**config.mk**
```make
export PLATFORM = asap7
export DESIGN_NAME = display_controller
export DESIGN_NICKNAME = d
export VERILOG_FILES = /design/src/rtl/display_pkg.sv /design/src/rtl/btn_debounce.sv /design/src/rtl/display_controller.sv
export SDC_FILE = /design/constraint.sdc
export NUM_CORES = 1
export LEC_CHECK = 0
export ABC_AREA = 1
export BUFFER_PORTS_ARGS = -buffer_cell BUFx4_ASAP7_75t_R
export CORE_MARGIN = 1
export CORE_UTILIZATION = 64
export CORNER = TC
export DETAILED_ROUTE_END_ITERATION = 10
export PLACE_DENSITY = 0.95
export SLEW_MARGIN = 20
export SYNTH_ARGS = -nofsm -noshare
export SYNTH_HDL_FRONTEND = slang
export SYNTH_SLANG_ARGS = --single-unit
```
**constraint.sdc**
```tcl
# times in ps, capacitances in fF
create_clock -name clk -period 700 [get_ports clk]
set_clock_uncertainty 10 [all_clocks]
set_input_delay 70 -clock clk [delete_from_list [all_inputs] [get_ports clk]]
set_output_delay 70 -clock clk [all_outputs]
set_load 5 [all_outputs]
```
**src/rtl/display_pkg.sv**
```systemverilog
// Shared types, constants and helpers for the 7-segment display front-end.
package display_pkg;

  typedef enum logic [1:0] {
    IDLE  = 2'd0,
    SHIFT = 2'd1,
    DONE  = 2'd2
  } state_e;

  localparam logic [1:0] SRC_PC    = 2'd0;
  localparam logic [1:0] SRC_ALU   = 2'd1;
  localparam logic [1:0] SRC_WDATA = 2'd2;

  localparam logic [6:0] SEG_DIGIT [0:9] = '{
    7'b1000000, 7'b1111001, 7'b0100100, 7'b0110000, 7'b0011001,
    7'b0010010, 7'b0000010, 7'b1111000, 7'b0000000, 7'b0010000
  };
  localparam logic [6:0] SEG_DASH = 7'b0111111;

  localparam int          BCD_SHIFTS = 14;
  localparam int unsigned MAX_DISP   = 32'd9999;

  // Double-dabble correction: add 3 to every nibble that is 5 or more.
  function automatic logic [15:0] bcd_adjust(input logic [15:0] bcd);
    logic [15:0] res;
    res = bcd;
    for (int i = 0; i < 4; i++) begin
      if (bcd[i*4 +: 4] >= 4'd5) begin
        res[i*4 +: 4] = bcd[i*4 +: 4] + 4'd3;
      end else begin
        res[i*4 +: 4] = bcd[i*4 +: 4];
      end
    end
    return res;
  endfunction

  function automatic logic [6:0] seg_encode(input logic [3:0] d);
    logic [6:0] seg;
    case (d)
      4'd0:    seg = SEG_DIGIT[0];
      4'd1:    seg = SEG_DIGIT[1];
      4'd2:    seg = SEG_DIGIT[2];
      4'd3:    seg = SEG_DIGIT[3];
      4'd4:    seg = SEG_DIGIT[4];
      4'd5:    seg = SEG_DIGIT[5];
      4'd6:    seg = SEG_DIGIT[6];
      4'd7:    seg = SEG_DIGIT[7];
      4'd8:    seg = SEG_DIGIT[8];
      4'd9:    seg = SEG_DIGIT[9];
      default: seg = SEG_DASH;
    endcase
    return seg;
  endfunction

endpackage

```
**src/rtl/btn_debounce.sv**
```systemverilog
// Push-button synchronizer and level debouncer; emits a one-clock pulse when
// the accepted level rises.
module btn_debounce #(
  parameter int DEB_CYCLES = 500000
) (
  input  logic clk,
  input  logic rst_n,
  input  logic btn_i,
  output logic rise_o
);

  localparam int CNT_W = (DEB_CYCLES > 1) ? $clog2(DEB_CYCLES + 1) : 1;
  localparam logic [CNT_W-1:0] CNT_LAST = CNT_W'(DEB_CYCLES - 1);

  logic             sync1_q, sync2_q;
  logic             level_q, level_d;
  logic [CNT_W-1:0] cnt_q, cnt_d;
  logic             rise_q, rise_d;

  // Synchronizer, debounce state and rise pulse registers.
  always_ff @(posedge clk or negedge rst_n) begin
    if (!rst_n) begin
      sync1_q <= 1'b0;
      sync2_q <= 1'b0;
      level_q <= 1'b0;
      cnt_q   <= '0;
      rise_q  <= 1'b0;
    end else begin
      sync1_q <= btn_i;
      sync2_q <= sync1_q;
      level_q <= level_d;
      cnt_q   <= cnt_d;
      rise_q  <= rise_d;
    end
  end

  // Accept a new level only after it has differed for DEB_CYCLES clocks in a row.
  always_comb begin
    level_d = level_q;
    cnt_d   = '0;
    rise_d  = 1'b0;
    if (sync2_q != level_q) begin
      if (cnt_q == CNT_LAST) begin
        level_d = sync2_q;
        cnt_d   = '0;
        rise_d  = sync2_q;
      end else begin
        cnt_d = cnt_q + CNT_W'(1);
      end
    end else begin
      cnt_d = '0;
    end
  end

  assign rise_o = rise_q;

endmodule

```
**src/rtl/display_controller.sv**
```systemverilog
// 7-segment display front-end: source select, change detection and a
// sequential binary-to-BCD conversion feeding four active-low digits.
module display_controller
  import display_pkg::*;
#(
  parameter int DEB_CYCLES = 500000,
  parameter int VAL_W      = 32
) (
  input  logic             clk,
  input  logic             rst_n,
  input  logic             btn_next,
  input  logic [VAL_W-1:0] pc_in,
  input  logic [VAL_W-1:0] alu_in,
  input  logic [VAL_W-1:0] wdata_in,
  output logic [6:0]       hex0,
  output logic [6:0]       hex1,
  output logic [6:0]       hex2,
  output logic [6:0]       hex3,
  output logic [2:0]       src_led,
  output logic             busy,
  output logic             ovf
);

  logic                  btn_rise_s;
  logic [VAL_W-1:0]      cur_val_s;
  logic [15:0]           bcd_adj_s;

  state_e                state_q, state_d;
  logic [1:0]            sel_q, sel_d;
  logic [2:0]            src_led_q, src_led_d;
  logic [VAL_W-1:0]      last_val_q, last_val_d;
  logic [1:0]            last_sel_q, last_sel_d;
  logic                  ovf_pending_q, ovf_pending_d;
  logic [BCD_SHIFTS-1:0] bin_q, bin_d;
  logic [15:0]           bcd_q, bcd_d;
  logic [3:0]            cnt_q, cnt_d;
  logic                  busy_q, busy_d;
  logic                  ovf_q, ovf_d;
  logic [6:0]            hex0_q, hex0_d, hex1_q, hex1_d;
  logic [6:0]            hex2_q, hex2_d, hex3_q, hex3_d;

  btn_debounce #(
    .DEB_CYCLES(DEB_CYCLES)
  ) u_btn_debounce (
    .clk   (clk),
    .rst_n (rst_n),
    .btn_i (btn_next),
    .rise_o(btn_rise_s)
  );

  // Source selection stepping and its one-hot indicator.
  always_comb begin
    sel_d = sel_q;
    if (btn_rise_s) begin
      if (sel_q == SRC_WDATA) begin
        sel_d = SRC_PC;
      end else begin
        sel_d = sel_q + 2'd1;
      end
    end else begin
      sel_d = sel_q;
    end
    case (sel_d)
      SRC_PC:    src_led_d = 3'b001;
      SRC_ALU:   src_led_d = 3'b010;
      SRC_WDATA: src_led_d = 3'b100;
      default:   src_led_d = 3'b001;
    endcase
  end

  // Value mux; PC is shown as an instruction index.
  always_comb begin
    case (sel_q)
      SRC_PC:    cur_val_s = pc_in >> 2;
      SRC_ALU:   cur_val_s = alu_in;
      SRC_WDATA: cur_val_s = wdata_in;
      default:   cur_val_s = '0;
    endcase
  end

  assign bcd_adj_s = bcd_adjust(bcd_q);

  // Conversion sequencer next-state and datapath.
  always_comb begin
    state_d       = state_q;
    last_val_d    = last_val_q;
    last_sel_d    = last_sel_q;
    ovf_pending_d = ovf_pending_q;
    bin_d         = bin_q;
    bcd_d         = bcd_q;
    cnt_d         = cnt_q;
    busy_d        = busy_q;
    ovf_d         = ovf_q;
    hex0_d        = hex0_q;
    hex1_d        = hex1_q;
    hex2_d        = hex2_q;
    hex3_d        = hex3_q;
    case (state_q)
      IDLE: begin
        if ((cur_val_s != last_val_q) || (sel_q != last_sel_q)) begin
          last_val_d = cur_val_s;
          last_sel_d = sel_q;
          if (cur_val_s > VAL_W'(MAX_DISP)) begin
            ovf_pending_d = 1'b1;
          end else begin
            ovf_pending_d = 1'b0;
            bin_d         = cur_val_s[BCD_SHIFTS-1:0];
            bcd_d         = 16'd0;
          end
          busy_d  = 1'b1;
          cnt_d   = 4'd0;
          state_d = SHIFT;
        end else begin
          state_d = IDLE;
        end
      end
      SHIFT: begin
        bcd_d = {bcd_adj_s[14:0], bin_q[BCD_SHIFTS-1]};
        bin_d = {bin_q[BCD_SHIFTS-2:0], 1'b0};
        cnt_d = cnt_q + 4'd1;
        if (cnt_q == 4'(BCD_SHIFTS - 1)) begin
          state_d = DONE;
        end else begin
          state_d = SHIFT;
        end
      end
      DONE: begin
        if (ovf_pending_q) begin
          hex0_d = SEG_DASH;
          hex1_d = SEG_DASH;
          hex2_d = SEG_DASH;
          hex3_d = SEG_DASH;
          ovf_d  = 1'b1;
        end else begin
          hex0_d = seg_encode(bcd_q[3:0]);
          hex1_d = seg_encode(bcd_q[7:4]);
          hex2_d = seg_encode(bcd_q[11:8]);
          hex3_d = seg_encode(bcd_q[15:12]);
          ovf_d  = 1'b0;
        end
        busy_d  = 1'b0;
        state_d = IDLE;
      end
      default: begin
        busy_d  = 1'b0;
        state_d = IDLE;
      end
    endcase
  end

  // All state and output registers.
  always_ff @(posedge clk or negedge rst_n) begin
    if (!rst_n) begin
      state_q       <= IDLE;
      sel_q         <= SRC_PC;
      src_led_q     <= 3'b001;
      last_val_q    <= '0;
      last_sel_q    <= SRC_PC;
      ovf_pending_q <= 1'b0;
      bin_q         <= '0;
      bcd_q         <= 16'd0;
      cnt_q         <= 4'd0;
      busy_q        <= 1'b0;
      ovf_q         <= 1'b0;
      hex0_q        <= SEG_DIGIT[0];
      hex1_q        <= SEG_DIGIT[0];
      hex2_q        <= SEG_DIGIT[0];
      hex3_q        <= SEG_DIGIT[0];
    end else begin
      state_q       <= state_d;
      sel_q         <= sel_d;
      src_led_q     <= src_led_d;
      last_val_q    <= last_val_d;
      last_sel_q    <= last_sel_d;
      ovf_pending_q <= ovf_pending_d;
      bin_q         <= bin_d;
      bcd_q         <= bcd_d;
      cnt_q         <= cnt_d;
      busy_q        <= busy_d;
      ovf_q         <= ovf_d;
      hex0_q        <= hex0_d;
      hex1_q        <= hex1_d;
      hex2_q        <= hex2_d;
      hex3_q        <= hex3_d;
    end
  end

  assign hex0    = hex0_q;
  assign hex1    = hex1_q;
  assign hex2    = hex2_q;
  assign hex3    = hex3_q;
  assign src_led = src_led_q;
  assign busy    = busy_q;
  assign ovf     = ovf_q;

endmodule
```
==> impl_metrics.json <==
{
  "status": "completed",
  "timing.rr.end": "last_val_q[12]",
  "yosysTopAreaCell": "DFFASRHQNx1",
  "port-buffer-count": 129,
  "yosys.area.top_type_share": 0.348,
  "rsz0062_at_grt": "false",
  "power_density_mw_per_mm2": 4080,
  "period_minus_slack_ps": 574,
  "fin_nets": 1357,
  "syn_to_final_growth_pct": 16.6,
  "ys.flop_type": "DFFASRHQNx1",
  "crit_top_cell": "NAND2x1",
  "grt_usage": 0.119,
  "final.setup.worst_slack_ps": 126,
  "grt_pass1_vias": 9320,
  "layout-drive-gt1-share": 0.216,
  "place_hpwl_microns": 2000,
  "tightest_slew_ps": 201,
  "synth_area_per_cell_sq_um": 0.137,
  "wl_m4_microns": 301,
  "cp_top_family": "simple AND/OR/NAND/NOR gates",
  "finalPower_uw": 668,
  "postRouteAntennaNets": 0,
  "fin_crit_sh": 0.820,
  "place_congestion": 0.578,
  "crit_start": "sel_q[0]",
  "path_depth": 16,
  "wl_m2_microns": 867,
  "ir_worst_vdd_mv": 1.97,
  "cp.arrival_ps": 621,
  "crit_fanout": 69,
  "fmax_mhz": 1740,
  "cp_num_buf_inv": 3,
  "diodes": 0,
  "ys_warn_count": 1,
  "netlist_instances": 1023,
  "yosysUniqueCellTypes": 36,
  "async_reset_ff_frac": 1.00,
  "routed_via_density": 7.08,
  "reg2reg_depth": 16,
  "via_count": 9769,
  "die_area_sq_um": 282,
  "drtIter0Drc": 257,
  "start_util": 0.653,
  "die_h_microns": 16.8,
  "synth_seq_area_share": 0.348,
  "cts.path.max_buffers": 2,
  "drt-total-wl_microns": 2710,
  "cts_sinks": 129,
  "ys_ff_latch": 129,
  "critPathKind": "register to register",
  "crit_path_end": "last_val_q[12]",
  "first_pass_iters": 4,
  "core-area_sq_um": 215,
  "cts_resized": 0,
  "multi_input_area_sq_um": 80.0,
  "path_cells": "BUFx3 > NOR2x2 > NAND2x1 > NAND2x1 > INVx1 > NAND2x1 > NAND2x1 > NOR2x1 > NAND2x1 > NOR2x1 > NAND2x1 > OAI21x1 > NOR2x1 > BUFx6f > NAND2x1 > OAI21x1",
  "syn_area_sq_um": 140,
  "slowest_stage": "DFFASRHQNx1",
  "required_ps": 747,
  "p_leak_uw": 0.125,
  "hold_viol_final": 0,
  "drc": 0,
  "drv_slew": 0,
  "synth_area_leaders": "DFFASRHQNx1 35%, NAND3x1 13%, NAND2x1 9.2%",
  "io_pins": 132,
  "die_w_microns": 16.8,
  "grt_pass1_wl_microns": 4440,
  "startpoint_type": "register",
  "cts_buffers": 17,
  "r2r_slack_ps": 126,
  "slew_headroom": 0.371,
  "cts_tree": "done",
  "gr-total-overflow": 0,
  "worst_path_largest_cell_delay_ps": 73,
  "n_fill_cell": 937,
  "grt_max_degree": 87,
  "cap_violations": 0,
  "wl_per_cell_microns": 1.97,
  "clk_pin_slew_ps": 16,
  "insertion_delay_ps": 86,
  "finalSetupViolCount": 0,
  "num_rows": 54,
  "htreeDepth": 4,
  "regArea_sq_um": 48.9,
  "m3_length_microns": 1440,
  "place_ws_ps": 158,
  "hp-class": "input port to asynchronous set/reset pin",
  "worstSetupEndpointType": "register",
  "reg2reg_from": "sel_q[0]",
  "tns_ps": 0,
  "ctsRootBufferMaster": "BUFx4"
}
[registers in the layout (all words and copies together) (netlist names)]
name,count
busy,1
cnt_q,4
src_led,3
u_btn_debounce.cnt_q,19
hex3,7
u_btn_debounce.sync1_q,1
last_sel_q,2
state_q,2
u_btn_debounce.level_q,1
hex1,7
bcd_q,16
ovf,1
u_btn_debounce.sync2_q,1
u_btn_debounce.rise_o,1
sel_q,2
hex0,7
hex2,7
last_val_q,32
bin_q,14
ovf_pending_q,1
[cell type report]
cell class / count / area share
timing repair buffer: 142 / 0.0882
inverter: 131 / 0.0355
tap: 108 / 0.0192
clock buffer: 21 / 0.0252
tie: 129 / 0.0345
multi-input combinational: 708 / 0.489
clock inverter: 11 / 0.00953
sequential: 129 / 0.299
[routing by layer]
layer  vias to the layer above  GRT usage  share of wire
M7                           -          0              0
M6                           0          0              0
M5                           0     0.0318          0.037
M4                         117     0.0310           0.11
M3                         686      0.254           0.53
M2                        5281      0.265           0.32
M1                        3685          -              -
[kinds of logic (layout without fill, tap and decap cells)]
family          Yosys count  after routing  synth area share
flops                   129            129             0.348
other cells               1            129          0.000312
compound gates          216            216             0.171
buf+inv                 185            305            0.0808
simple gates            445            445             0.346
xor+xnor                 47             47            0.0537
[report_power, final]
group	total (uW)	internal [uW]	leakage, uW	switching, uW
logic	216	101	0.0960	115
registers	220	185	0.0219	35.1
clock network	232	131	0.00754	101
[worst min path at each step]
stage	start	endpoint	slack (ps)	depth (start not counted)
final	rst_n	src_led[1]	2	2
after global routing	rst_n	sel_q[0]	1	2
after CTS	rst_n	sel_q[1]	6	2
after detailed placement	u_btn_debounce.sync1_q	u_btn_debounce.sync2_q	38	1
after global placement	u_btn_debounce.sync1_q	u_btn_debounce.sync2_q	37	1
after floorplan	rst_n	hex0[6]	33	0
[layout by cell type (no fill, tap or decap), types with 43 or more instances in the layout]
| cell | instances |
|---|---|
| TIEHIx1 | 129 |
| DFFASRHQNx1 | 129 |
| INVx1 | 129 |
| NOR2x1 | 71 |
| BUFx4 | 130 |
| AO21x1 | 61 |
| OAI21x1 | 101 |
| NAND2x1 | 147 |
| NAND3x1 | 116 |
| AND3x1 | 43 |
[metrics by stage]
step	util	instances	cell area (sq um)	hold WS (ps)
floorplan	-	1151	146	33.3
global placement	0.734	1344	158	37.2
detailed placement	0.734	1344	158	38.0
CTS	0.761	1379	164	6.36
global route	0.761	1379	164	1.27
finish	0.761	1379	164	2.41
[cell usage after synthesis (3+ instances only)]
library cell,count
AO21x1,61
BUFx3,9
AND2x2,27
OR4x1,5
NOR3x1,3
BUFx6f,11
AO32x1,4
AOI22x1,18
XOR2x2,30
NAND2x2,5
AND3x1,43
OR3x1,20
INVx1,129
NOR2x1,71
OAI21x1,101
DFFASRHQNx1,129
BUFx12f,3
OA21x2,13
NAND2x1,147
BUFx2,29
AOI21x1,12
NAND3x1,116
XNOR2x2,17
[what timing repair did]
item                                   CTS  global route
endpoints found under the hold margin   22             0
hold buffers                             3             0
setup buffers                            0             0
Note: power is estimated with default switching activity, not from simulation.
